**src/rtl/imem_loader_pkg.sv**
```systemverilog
// Shared types and constants for the instruction-memory image loader.
package imem_loader_pkg;

    typedef enum logic [1:0] {
        IDLE = 2'd0,
        DATA = 2'd1,
        CHK  = 2'd2,
        DONE = 2'd3
    } state_t;

    localparam int IMEM_DEPTH     = 64;
    localparam int IMEM_ADDR_W    = 8;
    localparam int BYTES_PER_WORD = 4;
    localparam int WORD_W         = BYTES_PER_WORD * 8;
    localparam int LANE_W         = $clog2(BYTES_PER_WORD);

    // A header is usable only if it names between 1 and depth words.
    function automatic logic header_ok(input logic [7:0] n, input int depth);
        return (n != 8'd0) && (32'(n) <= 32'(depth));
    endfunction

endpackage

```
**src/rtl/imem_word_packer.sv**
```systemverilog
// Assembles little-endian words from accepted stream bytes; word_valid pulses
// for one cycle after the last byte of each word, while word holds the result.
module imem_word_packer
    import imem_loader_pkg::*;
(
    input  logic              clk,
    input  logic              rst,
    input  logic              clear,
    input  logic [7:0]        byte_data,
    input  logic              byte_en,
    output logic [LANE_W-1:0] lane,
    output logic              word_valid,
    output logic [WORD_W-1:0] word
);

    logic last_lane;

    assign last_lane = (lane == LANE_W'(BYTES_PER_WORD - 1));

    // Bytes enter at the top and move down, so the first byte of a word lands in [7:0].
    always_ff @(posedge clk or posedge rst) begin
        if (rst) begin
            lane       <= '0;
            word_valid <= 1'b0;
            word       <= '0;
        end else if (clear) begin
            lane       <= '0;
            word_valid <= 1'b0;
            word       <= '0;
        end else begin
            word_valid <= byte_en && last_lane;
            if (byte_en) begin
                word <= {byte_data, word[WORD_W-1:8]};
                lane <= lane + 1'b1;
            end
        end
    end

endmodule

```
**src/rtl/imem_loader.sv**
```systemverilog
// Loads a word-count-framed byte stream into instruction memory and holds the CPU
// until the image is complete. Define IMEM_LOADER_CHKSUM_EN for a trailing XOR checksum byte.
module imem_loader
    import imem_loader_pkg::*;
#(
    parameter int ADDR_W = IMEM_ADDR_W,
    parameter int DEPTH  = IMEM_DEPTH,
    parameter int DATA_W = WORD_W
) (
    input  logic              clk,
    input  logic              rst,
    input  logic [7:0]        in_data,
    input  logic              in_valid,
    output logic              in_ready,
    output logic              imem_we,
    output logic [ADDR_W-1:0] imem_waddr,
    output logic [DATA_W-1:0] imem_wdata,
    output logic              cpu_hold,
    output logic              done,
    output logic              err
);

    localparam int CNT_W = $clog2(DEPTH + 1);

    state_t            state, state_next;
    logic [CNT_W-1:0]  word_cnt, word_cnt_next;
    logic [CNT_W-1:0]  n_words, n_words_next;
    logic [ADDR_W-1:0] waddr_next;
    logic              in_ready_next, cpu_hold_next, done_next, err_next;
    logic              accept, pack_clear, pack_en, word_last;
    logic [LANE_W-1:0] lane;
`ifdef IMEM_LOADER_CHKSUM_EN
    logic [7:0]        chk, chk_next;
`endif

    assign accept    = in_valid && in_ready;
    assign word_last = (lane == LANE_W'(BYTES_PER_WORD - 1));

    imem_word_packer u_packer (
        .clk        (clk),
        .rst        (rst),
        .clear      (pack_clear),
        .byte_data  (in_data),
        .byte_en    (pack_en),
        .lane       (lane),
        .word_valid (imem_we),
        .word       (imem_wdata)
    );

    always_ff @(posedge clk or posedge rst) begin
        if (rst) begin
            state      <= IDLE;
            word_cnt   <= '0;
            n_words    <= '0;
            imem_waddr <= '0;
            in_ready   <= 1'b0;
            cpu_hold   <= 1'b1;
            done       <= 1'b0;
            err        <= 1'b0;
`ifdef IMEM_LOADER_CHKSUM_EN
            chk        <= 8'd0;
`endif
        end else begin
            state      <= state_next;
            word_cnt   <= word_cnt_next;
            n_words    <= n_words_next;
            imem_waddr <= waddr_next;
            in_ready   <= in_ready_next;
            cpu_hold   <= cpu_hold_next;
            done       <= done_next;
            err        <= err_next;
`ifdef IMEM_LOADER_CHKSUM_EN
            chk        <= chk_next;
`endif
        end
    end

    always_comb begin
        state_next    = state;
        word_cnt_next = word_cnt;
        n_words_next  = n_words;
        waddr_next    = imem_waddr;
        cpu_hold_next = cpu_hold;
        err_next      = err;
        done_next     = 1'b0;
        pack_clear    = 1'b0;
        pack_en       = 1'b0;
`ifdef IMEM_LOADER_CHKSUM_EN
        chk_next      = chk;
`endif
        unique case (state)
            IDLE: begin
                if (accept) begin
                    if (header_ok(in_data, DEPTH)) begin
                        err_next      = 1'b0;
                        cpu_hold_next = 1'b1;
                        word_cnt_next = '0;
                        n_words_next  = CNT_W'(in_data);
                        pack_clear    = 1'b1;
`ifdef IMEM_LOADER_CHKSUM_EN
                        chk_next      = 8'd0;
`endif
                        state_next    = DATA;
                    end else begin
                        err_next = 1'b1;
                    end
                end
            end
            DATA: begin
                if (accept) begin
                    pack_en = 1'b1;
`ifdef IMEM_LOADER_CHKSUM_EN
                    chk_next = chk ^ in_data;
`endif
                    // Address is latched with the word so it lines up with the write strobe.
                    if (word_last) begin
                        waddr_next    = ADDR_W'(word_cnt);
                        word_cnt_next = word_cnt + 1'b1;
                        if (word_cnt == n_words - 1'b1) begin
`ifdef IMEM_LOADER_CHKSUM_EN
                            state_next = CHK;
`else
                            state_next = DONE;
`endif
                        end
                    end
                end
            end
`ifdef IMEM_LOADER_CHKSUM_EN
            CHK: begin
                if (accept) begin
                    if (in_data == chk) begin
                        state_next = DONE;
                    end else begin
                        err_next   = 1'b1;
                        state_next = IDLE;
                    end
                end
            end
`endif
            DONE: begin
                done_next     = 1'b1;
                cpu_hold_next = 1'b0;
                state_next    = IDLE;
            end
            default: state_next = IDLE;
        endcase
        // Ready is registered from the next state so it always matches the state it gates.
        in_ready_next = (state_next != DONE);
    end

    a_waddr_in_range: assert property (@(posedge clk) disable iff (rst)
        imem_we |-> (imem_waddr < ADDR_W'(DEPTH)));

    a_done_releases_cpu: assert property (@(posedge clk) disable iff (rst)
        done |-> !cpu_hold);

endmodule

```
**config.mk**
```make
export PLATFORM = asap7
export DESIGN_NAME = imem_loader
export DESIGN_NICKNAME = d
export VERILOG_FILES = /design/src/rtl/imem_loader_pkg.sv /design/src/rtl/imem_word_packer.sv /design/src/rtl/imem_loader.sv
export SDC_FILE = /design/constraint.sdc
export NUM_CORES = 1
export LEC_CHECK = 0
export BUFFER_PORTS_ARGS = -buffer_cell BUFx2_ASAP7_75t_R
export CAP_MARGIN = 25
export CORE_MARGIN = 1.2
export CORE_UTILIZATION = 46
export CORNER = TC
export CTS_BUF_LIST = BUFx8_ASAP7_75t_R
export DETAILED_ROUTE_END_ITERATION = 10
export MAX_ROUTING_LAYER = M5
export PLACE_DENSITY = 0.74
export SYNTH_ARGS = -nofsm -noshare
export SYNTH_HDL_FRONTEND = slang
export SYNTH_HIERARCHICAL = 1
export SYNTH_MINIMUM_KEEP_SIZE = 0
export SYNTH_SLANG_ARGS = --single-unit
```
**constraint.sdc**
```tcl
# times in ps, capacitances in fF
create_clock -name clk -period 400 [get_ports clk]
set_clock_uncertainty 15 [all_clocks]
set_input_delay 80 -clock clk [delete_from_list [all_inputs] [get_ports clk]]
set_output_delay 80 -clock clk [all_outputs]
set_load 2 [all_outputs]
```
**After elaboration in Yosys (flattened, before gate mapping)**

Index checks and enable logic that the tools add are counted.
W data, S select, Z words.

- Flip-flop bits (word level): 62
- Word-level logic and storage cells: 63
- Memories kept: 0
- Memory bits (writable): 0
- Input bits: 11
- Output and inout port bits: 45
- Bits in read-only memories: 0
- Bits in latches: 0

- Multiplexer cells: 26
- Bitwise operators: 0
- Add/sub/neg operators: 3
- Order comparisons: 1
- Reductions and logical operators: 13
- Multiply operators: 0
- Div/mod/pow operators: 0
- Shift operators: 0
- Equality and inequality tests: 9

Operators with widths:

| cell | number |
|---|---|
| $mux W32 | 2 |
| $mux W7 | 4 |
| $mux W2 | 7 |
| $pmux W7 S2 | 1 |
| $mux W1 | 10 |
| $reduce_and A3 Y1 | 3 |
| $le A8 B7 Y1 const B | 1 |
| $ne A2 B2 Y1 const B | 4 |
| $reduce_bool A8 Y1 | 1 |
| $add A7 B1 Y7 const B | 1 |
| $eq A7 B7 Y1 | 1 |
| $sub A7 B1 Y7 const B | 1 |
| $reduce_bool A2 Y1 | 3 |
| $reduce_and A5 Y1 | 1 |
| $eq A2 B2 Y1 const B | 2 |
| $pmux W2 S2 | 1 |
| $logic_and A1 B1 Y1 | 3 |
| $add A2 B1 Y2 const B | 1 |
| $eq A2 B1 Y1 const B | 1 |
| $logic_not A2 Y1 | 1 |
| $ne A2 B1 Y1 const B | 1 |
| $pmux W1 S2 | 1 |
| $reduce_and A2 Y1 | 1 |

**Logic depth before layout (Yosys ltp)**

Gate-level depths: netlist of run 1.

- Depth in word-level cells: 7
- Depth in mapped cells: 8
- Depth with buffers taken out: 6

**Hierarchy**

The synthesis of run 1 kept the hierarchy.

By module, submodules not included:

| module | seq. area each (sq um) | instances | area an instance (sq um) | cells an instance |
|---|---|---|---|---|
| imem_word_packer | 13.268 | 1 | 23.780 | 155 |
| imem_loader | 10.235 | 1 | 21.783 | 151 |

**Worst setup path after synthesis of run 1**

OpenSTA, ideal clock, no wires.

- Path kind: input -> register
- Start point: input port in_data[3]
- End point: register u_packer.word[19]
- Slack: 62.1 ps
- Cell stages on the path: 8
- Arrival: 314.4 ps
- Cells stage by stage: OR4x1 OA21x2 OR4x1 BUFx6f INVx2 INVx1 BUFx2 OA211x2

- Longest elaborated chain between the ends: 6

RTL lines:

| item | RTL line | text |
|---|---|---|
| start, declared | imem_loader.sv:12 | `input logic [7:0] in_data,` |
| $le A8 B7 Y1 or $reduce_bool A8 Y1 (tied branches) | imem_loader_pkg.sv:19 | `return (n != 8'd0) && (32'(n) <= 32'(depth));` |
| $logic_and A1 B1 Y1 * | imem_loader_pkg.sv:19 |  |
| $mux W1 * | imem_loader.sv:94 | `if (header_ok(in_data, DEPTH)) begin` |
| $mux W1 * | imem_loader.sv:93 | `if (accept) begin` |
| $mux W1 * | imem_loader.sv:91 | `unique case (state)` |
| via pack_clear | imem_loader.sv:30 | `logic accept, pack_clear, pack_en, word_last;` |
| $mux W32 or $reduce_bool A2 Y1 (tied branches) | -- |  |
| end signal, assigned | imem_word_packer.sv:33 | `word <= {byte_data, word[WORD_W-1:8]};` |
| end, declared | imem_word_packer.sv:13 | `output logic [WORD_W-1:0] word` |

Mark *: on every way through the listed nets, which the timed path passes. The rest lies on a longest branch.
A chain may end at the register's enable or synchronous reset.

**Final worst setup path of run 1**

- Start point: register state[0]
- End point: register u_packer.word[23]

- Longest elaborated chain between the ends: 3

RTL lines:

| item | RTL line | text |
|---|---|---|
| start, declared | imem_loader.sv:25 | `state_t state, state_next;` |
| start signal, assigned | imem_loader.sv:64 | `state <= state_next;` |
| $eq A2 B1 Y1 | imem_loader.sv:91 |  |
| $mux W1 | imem_loader.sv:91 |  |
| via pack_en | imem_loader.sv:30 |  |
| $reduce_bool A2 Y1 (no source line) | -- |  |

The timed path passes the listed nets, and every way through them passes these cells.

==> results of run 1 <==
==> layer usage <==
| layer | up-vias | track usage (%) | routed length (µm) |
|---|---|---|---|
| M5 | 0 | 2.88 | 40 |
| M7 | - | - | 0 |
| M2 | 1586 | 15.8 | 310 |
| M3 | 159 | 12.2 | 371 |
| M1 | 1159 | - | - |
| M4 | 49 | 2.24 | 64 |
| M6 | 0 | - | 0 |
==> critical path, cell delays in order, from the launching register on <==
cell and delay (ps):
DFFASRHQNx1 69, INVx1 24, AND2x2 33, AND3x1 68, BUFx6f 54, OA211x2 41
==> layout make-up <==
type | instances | area (µm²)
Fill cell | 550 | 40.9
Sequential cell | 62 | 23.5
Multi-Input combinational cell | 163 | 17.0
Timing Repair Buffer | 60 | 4.58
Inverter | 64 | 2.96
Tie cell | 63 | 2.76
Tap cell | 72 | 2.10
Clock buffer | 10 | 1.75
Clock inverter | 6 | 0.554
==> through the flow <==
step | utilization, % | power, W
after global placement | 55.0 | 0.000778
after floorplan | - | 0.000703
after detailed placement | 55.0 | 0.000784
final | 57.4 | 0.000946
after CTS | 57.4 | 0.000952
after global routing | 57.4 | 0.000983
==> cell families (layout without fill, tap and decap cells) <==
| kind of cell | count (synthesis) | in the layout |
|---|---|---|
| XOR/XNOR | 9 | 9 |
| AO/OA/AOI/OAI | 65 | 65 |
| flip-flops | 62 | 62 |
| other | 3 | 63 |
| AND/OR/NAND/NOR | 89 | 89 |
| buffers and inverters | 78 | 140 |
==> layout by cell type, fill, tap and decap left out, types with 2 or more instances in the layout <==
cell          n
XNOR2x2       5
TIEHIx1      62
NOR2x1        5
OR3x1         7
NOR3x1        2
OR2x2         3
BUFx8        10
INVx2         2
INVx4         3
NAND2x1      49
AND3x1       11
XOR2x2        3
OR4x1         6
DFFASRHQNx1  62
OA21x2       16
INVx6         2
OA211x2      34
AO21x1        3
AND2x2        4
BUFx2        54
BUFx6f        2
INVx1        62
BUFx3         4
OAI21x1       2
AOI21x1       3
AO221x1       6
==> power by group through the flow <==
stage	logic (W)	clock network, W	registers (W)
global placement	0.000408	0	0.000370
CTS	0.000413	0.000172	0.000367
global route	0.000432	0.000178	0.000373
detailed placement	0.000412	0	0.000371
finish	0.000410	0.000170	0.000367
floorplan	0.000342	0	0.000361
==> final timing paths <==
| path | from | end |
|---|---|---|
| hold reg to reg | cpu_hold$_DFFE_PP1P_ | cpu_hold$_DFFE_PP1P_ |
| min in group asynchronous | rst | u_packer/word[2]$_DFFE_PP0P_ |
| setup / recovery | state[0]$_DFF_PP0_ | u_packer/word[23]$_DFFE_PP0P_ |
| hold / removal | in_data[2] | n_words[2]$_DFFE_PP0P_ |
| max in group asynchronous | rst | u_packer/word[26]$_DFFE_PP0P_ |
| setup reg to reg | state[0]$_DFF_PP0_ | u_packer/word[23]$_DFFE_PP0P_ |
==> sequential cells by signal (all words and copies together) (netlist names) <==
register             flops
u_packer/lane            2
u_packer/word_valid      1
u_packer/word           32
in_ready                 1
imem_waddr               7
word_cnt                 7
done                     1
state                    2
cpu_hold                 1
err                      1
n_words                  7
==> impl_metrics.env, run 1 <==
export IMPL_hp_class="input port to flip-flop"
export IMPL_pwr_share_clk_pct=17.9
export IMPL_via_per_inst=5.91
export IMPL_switching_share_pct=36.0
export IMPL_critPathCaptureType="flip-flop"
export IMPL_p_comb_share_pct=43.3
export IMPL_fin_area_um2=55.2
export IMPL_h_tree_depth=3
export IMPL_setup_tns_ps=0
export IMPL_vias=2953
export IMPL_final_hold_viol_count=0
export IMPL_drc=0
export IMPL_period_share_pct=83.7
export IMPL_synthAdderAreaFrac_pct=0
export IMPL_yosys_area_share_simple_pct=17.7
export IMPL_synthTopCellsByArea="DFFASRHQNx1 (52%), NAND2x1 (9.4%), OA211x2 (8.7%), INVx1 (6.0%), OA21x2 (3.6%)"
export IMPL_dp_hpwl_um=595
export IMPL_outcome="finished, final reports clean"
export IMPL_start_kind="flip-flop"
export IMPL_drt_pass1_iterations=5
export IMPL_initial_core_util_pct=47.4
export IMPL_rsz0062_at_grt="false"
export IMPL_dieArea_um2=153
export IMPL_synth_cell_types=30
export IMPL_worstSetupPathType="flip-flop to flip-flop"
export IMPL_clk_pin_slew_ps=15
export IMPL_wl_um=787
export IMPL_cts_tree="done"
export IMPL_cts_num_sinks=62
export IMPL_synth_area_um2=45.6
export IMPL_cap_violations=0
export IMPL_p_switching_w=0.000341
export IMPL_fp_dieH_um=12.4
export IMPL_dp_cells=484
export IMPL_synthTopCellsByCount="DFFASRHQNx1 (62), INVx1 (62), NAND2x1 (49)"
export IMPL_hold_buffers=0
export IMPL_grt_usage_pct=8.72
export IMPL_yosysTopAreaCellShare_pct=51.6
export IMPL_cp_max_fo=48
export IMPL_fin_nets=434
export IMPL_ant_nets=0
export IMPL_cp_arrival_ps=354
export IMPL_grt_pass1_vias=2805
export IMPL_avgSynthCellArea_um2=0.149
export IMPL_cts_setup_buffers=0
export IMPL_cts_resized=0
export IMPL_syn_instance_count=306
export IMPL_r2r_cells=5
export IMPL_core_area_um2=96.1
export IMPL_synth_comb_area_leader="simple AND/OR/NAND/NOR gates"
export IMPL_post_route_worst_setup_slack_ps=65.1
export IMPL_setup_viol=0
export IMPL_clk_latency_ps=53
export IMPL_pwr_density_cell_mw_per_mm2=17200
export IMPL_die_x_um=12.4
export IMPL_worst_slew_pin_slew_ps=136
export IMPL_layout_drive_gt1_share_pct=33.6
export IMPL_grt_start_max_net_pins=49
export IMPL_fmax_mhz=2990
export IMPL_placed_area_um2=52.9
export IMPL_diodes=0
export IMPL_dp_slack_ps=40.8
export IMPL_slew_headroom_pct=57.6
export IMPL_cts_made_buffers=9
export IMPL_grt_pass1_wl_um=1330
export IMPL_final_cells=500
export IMPL_timing_hold_ws_ps=38.3
export IMPL_synth_ff_type="DFFASRHQNx1"
export IMPL_regToRegSetupSlack_ps=65
export IMPL_row_count=36
export IMPL_pin_count=56
export IMPL_yosysSeqAreaShare_pct=51.6
export IMPL_synth_compound_area_share_pct=16.3
export IMPL_synth_xor_area_share_pct=3.20
export IMPL_seq_power_share_pct=38.8
export IMPL_yosys_warnings=33
export IMPL_report_final_slew_viol_count=0
export IMPL_ir_drop_v=0.00464
export IMPL_synth_async_reset_ratio_pct=100
export IMPL_io_buffer_count=54
export IMPL_areaGrowthSynthToFinish_pct=21.1
export IMPL_gp_congestion=0.598
export IMPL_holdPathStages=2
export IMPL_wl_per_cell_um=1.57
export IMPL_power_leakage_nw=36.4
export IMPL_synth_seq_cells=62
export IMPL_drtIter0Drc=102
export IMPL_fin_crit_ps=335
export IMPL_cts_root_buf="BUFx8"
export IMPL_overflow=0
export IMPL_yosys_area_top_type="DFFASRHQNx1"
export IMPL_cts_buffer_depth=2
export IMPL_required_ps=420
export IMPL_p_int_w=0.000605
(Power assumes the default switching activity.)
==> run 2: changes to the inputs <==
--- a/config.mk
+++ b/config.mk
@@ -5,6 +5,7 @@
 export SDC_FILE = /design/constraint.sdc
 export NUM_CORES = 1
 export LEC_CHECK = 0
+export ABC_AREA = 1
 export BUFFER_PORTS_ARGS = -buffer_cell BUFx2_ASAP7_75t_R
 export CAP_MARGIN = 25
 export CORE_MARGIN = 1.2
==> constraint.sdc (replaced) <==
# times in ps, capacitances in fF
create_clock -name clk -period 330 [get_ports clk]
set_clock_uncertainty 15 [all_clocks]
set_input_delay 66 -clock clk [delete_from_list [all_inputs] [get_ports clk]]
set_output_delay 66 -clock clk [all_outputs]
set_load 2 [all_outputs]
==> run 2 against run 1 <==
Non-clock buffer count is 4 higher. Critical path depth grew 2. Synthesized area up 9.4%. Utilization increased by 1.0 points. Count of clock-buffer cells in the layout stayed put. Synthesized cell count is 13% higher. Sequential share of layout area is 3.6 points lower. Setup slack lost 26 ps. Design area rose by 9.2%. Sequential power down 32%. Largest cell class unchanged. Largest power group is now sequential cells.
==> impl_metrics.env, run 2 <==
export IMPL_required_ps=345
export IMPL_ant_nets=0
export IMPL_fillers=568
export IMPL_largest_reg_flops=32
export IMPL_grt_usage_pct=8.57
export IMPL_synth_most_common_cell="INVx1"
export IMPL_rsz0062_at_grt="false"
export IMPL_top_register="u_packer/word"
export IMPL_yosysSeqAreaShare_pct=47.2
export IMPL_cts_root_buf="BUFx8"
export IMPL_layout_drive_gt1_share_pct=22.4
export IMPL_syn_instance_count=346
export IMPL_yosysTopAreaCellShare_pct=47.2
export IMPL_setup_viol=0
export IMPL_period_share_pct=88.3
export IMPL_synth_comb_area_leader="simple AND/OR/NAND/NOR gates"
export IMPL_timing_rr_start="state[0]$_DFF_PP0_"
export IMPL_yosys_area_share_simple_pct=20.5
export IMPL_cts_resized=0
export IMPL_cts_buffer_depth=2
export IMPL_io_buffer_count=54
export IMPL_outcome="finished, final reports clean"
export IMPL_synthTopCellsByCount="INVx1 (76), DFFASRHQNx1 (62), NAND2x1 (40)"
export IMPL_final_common_cell="INVx1"
export IMPL_synth_cell_types=32
export IMPL_mostFrequentLayoutCells="INVx1 (77), DFFASRHQNx1 (62), TIEHIx1 (62), BUFx2 (54), NAND2x1 (40)"
export IMPL_fin_crit_ps=291
export IMPL_r2r_cells=7
export IMPL_pin_count=56
export IMPL_synthTopCellsByArea="DFFASRHQNx1 (47%), OAI22x1 (9.4%), NAND2x1 (7.0%), INVx1 (6.7%), NOR2x1 (5.6%)"
export IMPL_synth_seq_cells=62
export IMPL_p_int_w=0.000394
export IMPL_pwr_share_clk_pct=31.9
export IMPL_core_area_um2=103
export IMPL_min_delay_start="in_data[0]"
export IMPL_fin_nets=479
export IMPL_cp_arrival_ps=306
export IMPL_vias=3226
export IMPL_pwr_density_cell_mw_per_mm2=10300
export IMPL_dieArea_um2=164
export IMPL_worst_slew_pin_slew_ps=115
export IMPL_cp_depth=7
export IMPL_die_x_um=12.8
export IMPL_grt_start_max_net_pins=36
export IMPL_clk_latency_ps=52
export IMPL_grt_pass1_wl_um=1420
export IMPL_clk_pin_slew_ps=15
export IMPL_synth_area_um2=49.8
export IMPL_min_to="u_packer/word[24]$_DFFE_PP0P_"
export IMPL_drtIter0Drc=73
export IMPL_cpMaxStageDelayCell="DFFASRHQNx1"
export IMPL_timing_hold_ws_ps=22.6
export IMPL_cts_num_sinks=62
export IMPL_power_leakage_nw=41.1
export IMPL_cap_violations=0
export IMPL_final_hold_viol_count=0
export IMPL_synthAdderAreaFrac_pct=0
export IMPL_synth_ff_type="DFFASRHQNx1"
export IMPL_synth_xor_area_share_pct=2.25
export IMPL_grt_pass1_vias=3119
export IMPL_synth_compound_area_share_pct=19.3
export IMPL_seq_power_share_pct=40.3
export IMPL_cp_max_fo=14
export IMPL_critical_path_top_delay_family="simple AND/OR/NAND/NOR gates"
export IMPL_regToRegSetupSlack_ps=39
export IMPL_cts_tree="done"
export IMPL_hp_class="input port to flip-flop"
export IMPL_avgSynthCellArea_um2=0.144
export IMPL_slowest_delay_ps=74
export IMPL_ir_drop_v=0.00369
export IMPL_crit_chain="AND2x2 -> AND2x4 -> AND3x1 -> INVx4 -> NAND2x2 -> BUFx6f -> OAI22x1"
export IMPL_crit_buf_inv=2
export IMPL_row_count=37
export IMPL_multiInputGateArea_um2=20.9
export IMPL_areaGrowthSynthToFinish_pct=20.9
export IMPL_yosys_warnings=33
export IMPL_via_per_inst=5.90
export IMPL_switching_share_pct=36.3
export IMPL_wl_um=846
export IMPL_wl_per_cell_um=1.55
export IMPL_fmax_mhz=3430
export IMPL_setup_tns_ps=0
export IMPL_synth_async_reset_ratio_pct=100
export IMPL_r2r_end="u_packer/word[10]$_DFFE_PP0P_"
export IMPL_fp_dieH_um=12.8
export IMPL_dp_hpwl_um=670
export IMPL_slew_headroom_pct=64.2
export IMPL_h_tree_depth=3
export IMPL_overflow=0
export IMPL_report_final_slew_viol_count=0
export IMPL_p_switching_w=0.000225
export IMPL_holdPathStages=3
export IMPL_gp_congestion=0.614
export IMPL_p_comb_share_pct=27.9
export IMPL_drt_pass1_iterations=4
export IMPL_diodes=0
export IMPL_yosys_area_top_type="DFFASRHQNx1"
export IMPL_cts_setup_buffers=0
export IMPL_initial_core_util_pct=48.4
export IMPL_seq_area_um2=23.5
export IMPL_start_kind="flip-flop"
export IMPL_critPathCaptureType="flip-flop"
export IMPL_hold_buffers=0
export IMPL_cts_made_buffers=9
export IMPL_worstSetupPathType="flip-flop to flip-flop"
export IMPL_drc=0
## run 2: cell types whose count changed in the layout (fill, tap and decap cells not counted), moves of 6 or more
cell	before	now
OAI21x1	2	23
OA211x2	34	0
AND3x1	11	5
NAND3x1	0	6
OAI22x1	0	32
OR4x1	6	0
NAND2x1	49	40
INVx1	62	77
AO21x1	3	11
OA21x2	16	2
AO221x1	6	0
NOR2x1	5	32
## run 2: per-stage QoR
| stage | total power [W] | setup slack [ps] | cells | util (%) | cell area, µm² |
|---|---|---|---|---|---|
| after floorplan | 0.000390 | 24.5 | 406 | - | 52.5 |
| after global placement | 0.000424 | 20.7 | 531 | 56.3 | 58.0 |
| after detailed placement | 0.000427 | 18.4 | 531 | 56.3 | 58.0 |
| after CTS | 0.000624 | 40.7 | 547 | 58.5 | 60.2 |
| after global routing | 0.000642 | 29.6 | 547 | 58.5 | 60.2 |
| final | 0.000619 | 38.8 | 547 | 58.5 | 60.2 |
## run 2: logic make-up after synthesis
group                  after synthesis
AO/OA/AOI/OAI                       76
XOR/XNOR                             7
buffers and inverters               93
flip-flops                          62
other                                3
AND/OR/NAND/NOR                    105
## run 2: routing by layer
| layer | wire length (µm) | GRT usage, % | part of all wire, % |
|---|---|---|---|
| M7 | 0 | - | 0 |
| M6 | 0 | - | 0 |
| M5 | 45 | 2.61 | 5.3 |
| M4 | 65 | 1.84 | 7.7 |
| M3 | 403 | 12.5 | 48 |
| M2 | 331 | 15.4 | 39 |
## run 2: worst max-delay path by stage
stage          slack (ps)                       endpoint          startpoint
6_report               39  u_packer/word[10]$_DFFE_PP0P_  state[0]$_DFF_PP0_
5_1_grt                30  u_packer/word[22]$_DFFE_PP0P_  state[0]$_DFF_PP0_
4_1_cts                41   u_packer/word[1]$_DFFE_PP0P_  state[0]$_DFF_PP0_
3_5_place_dp           18  u_packer/word[31]$_DFFE_PP0P_          in_data[4]
3_3_place_gp           21  u_packer/word[31]$_DFFE_PP0P_          in_data[1]
2_1_floorplan          24   u_packer/lane[0]$_DFFE_PP0P_          in_data[0]
## run 2: area by class of cell
cell class / instances / share of cell area, %
tie: 63 / 4.58
tap: 74 / 3.58
inverter: 80 / 6.03
clock buffer: 10 / 2.90
timing repair buffer: 64 / 8.38
multi-input combinational: 188 / 34.8
clock inverter: 6 / 0.750
sequential: 62 / 39.0
## run 2: tightest hold or removal path, stage by stage
cell,delay [ps]
BUFx2,18
INVx1,10
OAI22x1,9
## run 2: power by group through the flow
stage | Sequential (W) | Combinational [W] | Clock (W)
CTS | 0.000250 | 0.000174 | 0.000200
global route | 0.000252 | 0.000184 | 0.000206
detailed placement | 0.000253 | 0.000174 | 0
global placement | 0.000253 | 0.000172 | 0
finish | 0.000249 | 0.000172 | 0.000197
floorplan | 0.000241 | 0.000149 | 0
==> run 3: changes to the inputs <==
==> constraint.sdc (replaced) <==
# times in ps, capacitances in fF
create_clock -name clk -period 350 [get_ports clk]
set_clock_uncertainty 15 [all_clocks]
set_input_delay 70 -clock clk [delete_from_list [all_inputs] [get_ports clk]]
set_output_delay 70 -clock clk [all_outputs]
set_load 2 [all_outputs]
==> run 3 against run 2 <==
Worst hold slack gained 3.9 ps. Highest routed layer unchanged. Largest power group unchanged. Critical endpoint is now u_packer/word[27]$_DFFE_PP0P_. Die area is the same. Count of clock-buffer cells in the layout is the same. Final cell count shrank 0.18%. Wire length grew 4.8%.
==> impl_metrics.env, run 3 (synthesis gave the netlist of run 2 again) <==
export IMPL_rsz0062_at_grt="false"
export IMPL_cts_setup_buffers=0
export IMPL_dp_slack_ps=28.9
export IMPL_mostFrequentLayoutCells="INVx1 (77), DFFASRHQNx1 (62), TIEHIx1 (62), BUFx2 (54), NAND2x1 (40)"
export IMPL_cts_num_sinks=62
export IMPL_slowest_delay_ps=74
export IMPL_fin_area_um2=60.1
export IMPL_cp_arrival_ps=310
export IMPL_seq_area_um2=23.5
export IMPL_fillers=561
export IMPL_timing_rr_start="state[0]$_DFF_PP0_"
export IMPL_grt_pass1_vias=3068
export IMPL_layout_drive_gt1_share_pct=22.2
export IMPL_cpMaxStageDelayCell="DFFASRHQNx1"
export IMPL_critical_path_top_delay_family="simple AND/OR/NAND/NOR gates"
export IMPL_grt_use_m2_pct=15.9
export IMPL_gp_congestion=0.629
export IMPL_worst_slew_pin_slew_ps=117
export IMPL_timing_hold_ws_ps=26.6
export IMPL_slew_headroom_pct=63.3
export IMPL_drtIter0Drc=75
export IMPL_drt_pass1_iterations=4
export IMPL_diodes=0
export IMPL_row_count=37
export IMPL_overflow=0
export IMPL_power_leakage_nw=40.9
export IMPL_ant_nets=0
export IMPL_cts_made_buffers=9
export IMPL_crit_buf_inv=2
export IMPL_grt_util_m3_pct=13.3
export IMPL_final_common_cell="INVx1"
export IMPL_post_route_worst_setup_slack_ps=55.5
export IMPL_drc=0
export IMPL_cts_root_buf="BUFx8"
export IMPL_grt_start_max_net_pins=36
export IMPL_final_hold_viol_count=0
export IMPL_fmax_mhz=3400
export IMPL_pin_count=56
export IMPL_largest_reg_flops=32
export IMPL_pwr_density_cell_mw_per_mm2=9730
export IMPL_fin_crit_ps=295
export IMPL_r2r_end="u_packer/word[27]$_DFFE_PP0P_"
export IMPL_hp_class="input port to flip-flop"
export IMPL_grt_pass1_wl_um=1460
export IMPL_vias=3234
export IMPL_die_x_um=12.8
export IMPL_h_tree_depth=3
export IMPL_report_final_slew_viol_count=0
export IMPL_cts_tree="done"
export IMPL_cts_resized=0
export IMPL_r2r_cells=7
export IMPL_placed_area_um2=57.9
export IMPL_gr_usage_m4_pct=2.10
export IMPL_cap_violations=0
export IMPL_setup_tns_ps=0
export IMPL_multiInputGateArea_um2=20.9
export IMPL_hold_buffers=0
export IMPL_start_kind="flip-flop"
export IMPL_critPathCaptureType="flip-flop"
export IMPL_top_register="u_packer/word"
export IMPL_crit_chain="AND2x2 -> AND2x4 -> AND3x1 -> INVx4 -> NAND2x2 -> BUFx3 -> OAI22x1"
export IMPL_wl_um=887
export IMPL_wl_per_cell_um=1.62
export IMPL_setup_viol=0
export IMPL_core_area_um2=103
export IMPL_dieArea_um2=164
export IMPL_fin_nets=478
export IMPL_cp_depth=7
export IMPL_fp_dieH_um=12.8
export IMPL_areaGrowthSynthToFinish_pct=20.6
export IMPL_busiest_layer="M2"
export IMPL_clk_latency_ps=53
export IMPL_crit_path_end="u_packer/word[27]$_DFFE_PP0P_"
export IMPL_worstSetupStartpoint="state[0]$_DFF_PP0_"
export IMPL_dp_hpwl_um=679
export IMPL_clk_pin_slew_ps=15
export IMPL_regToRegSetupSlack_ps=55
export IMPL_via_per_inst=5.92
export IMPL_finalPower_w=0.000585
export IMPL_grt_usage_pct=8.89
export IMPL_io_buffer_count=54
export IMPL_outcome="finished, final reports clean"
export IMPL_cts_buffer_depth=2
export IMPL_period_share_pct=84.2
export IMPL_worstSetupPathType="flip-flop to flip-flop"
export IMPL_initial_core_util_pct=48.4
export IMPL_ir_drop_v=0.00376
export IMPL_required_ps=366
export IMPL_cp_max_fo=9
==> run 3: through the flow <==
step,util (%),cells
after floorplan,-,406
after global placement,56.2,530
after detailed placement,56.2,530
after CTS,58.3,546
after global routing,58.3,546
final,58.3,546
==> run 3: worst register-to-register path, stage delays in order (launching register included) <==
cell         delay [ps]
DFFASRHQNx1          74
AND2x2               34
AND2x4               26
AND3x1               30
INVx4                16
NAND2x2              24
BUFx3                39
OAI22x1              17
==> run 3: worst min path at each step <==
stage / slack [ps] / cells after the start / endpoint / from
after floorplan: 39 / 1 / u_packer/word[0]$_DFFE_PP0P_ / u_packer/word[0]$_DFFE_PP0P_
after global placement: 41 / 1 / u_packer/word[5]$_DFFE_PP0P_ / u_packer/word[5]$_DFFE_PP0P_
after detailed placement: 41 / 1 / u_packer/word[5]$_DFFE_PP0P_ / u_packer/word[5]$_DFFE_PP0P_
after CTS: 25 / 3 / u_packer/word[24]$_DFFE_PP0P_ / in_data[0]
after global routing: 25 / 3 / u_packer/word[28]$_DFFE_PP0P_ / in_data[4]
final: 27 / 3 / u_packer/word[24]$_DFFE_PP0P_ / in_data[0]
==> run 3: area by class of cell <==
cell class	count	share of cell area [%]
repair buffers	63	8.15
clock buffers	10	2.91
tie cells	63	4.59
flip-flops and latches	62	39.1
well taps	74	3.59
clock inverters	6	0.752
inverters	80	6.04
multi-input cells	188	34.8
==> run 3: metal layers <==
metal	wire length (µm)	up-vias
M1	-	1255
M2	356	1773
M3	427	158
M4	69	48
M5	33	0
M6	0	0
M7	0	-
==> run 3: report_power, final <==
part | internal, W | switching [W]
Clock | 0.000103 | 0.0000840
Sequential | 0.000198 | 0.0000367
Combinational | 0.0000692 | 0.0000929
Total | 0.000371 | 0.000214
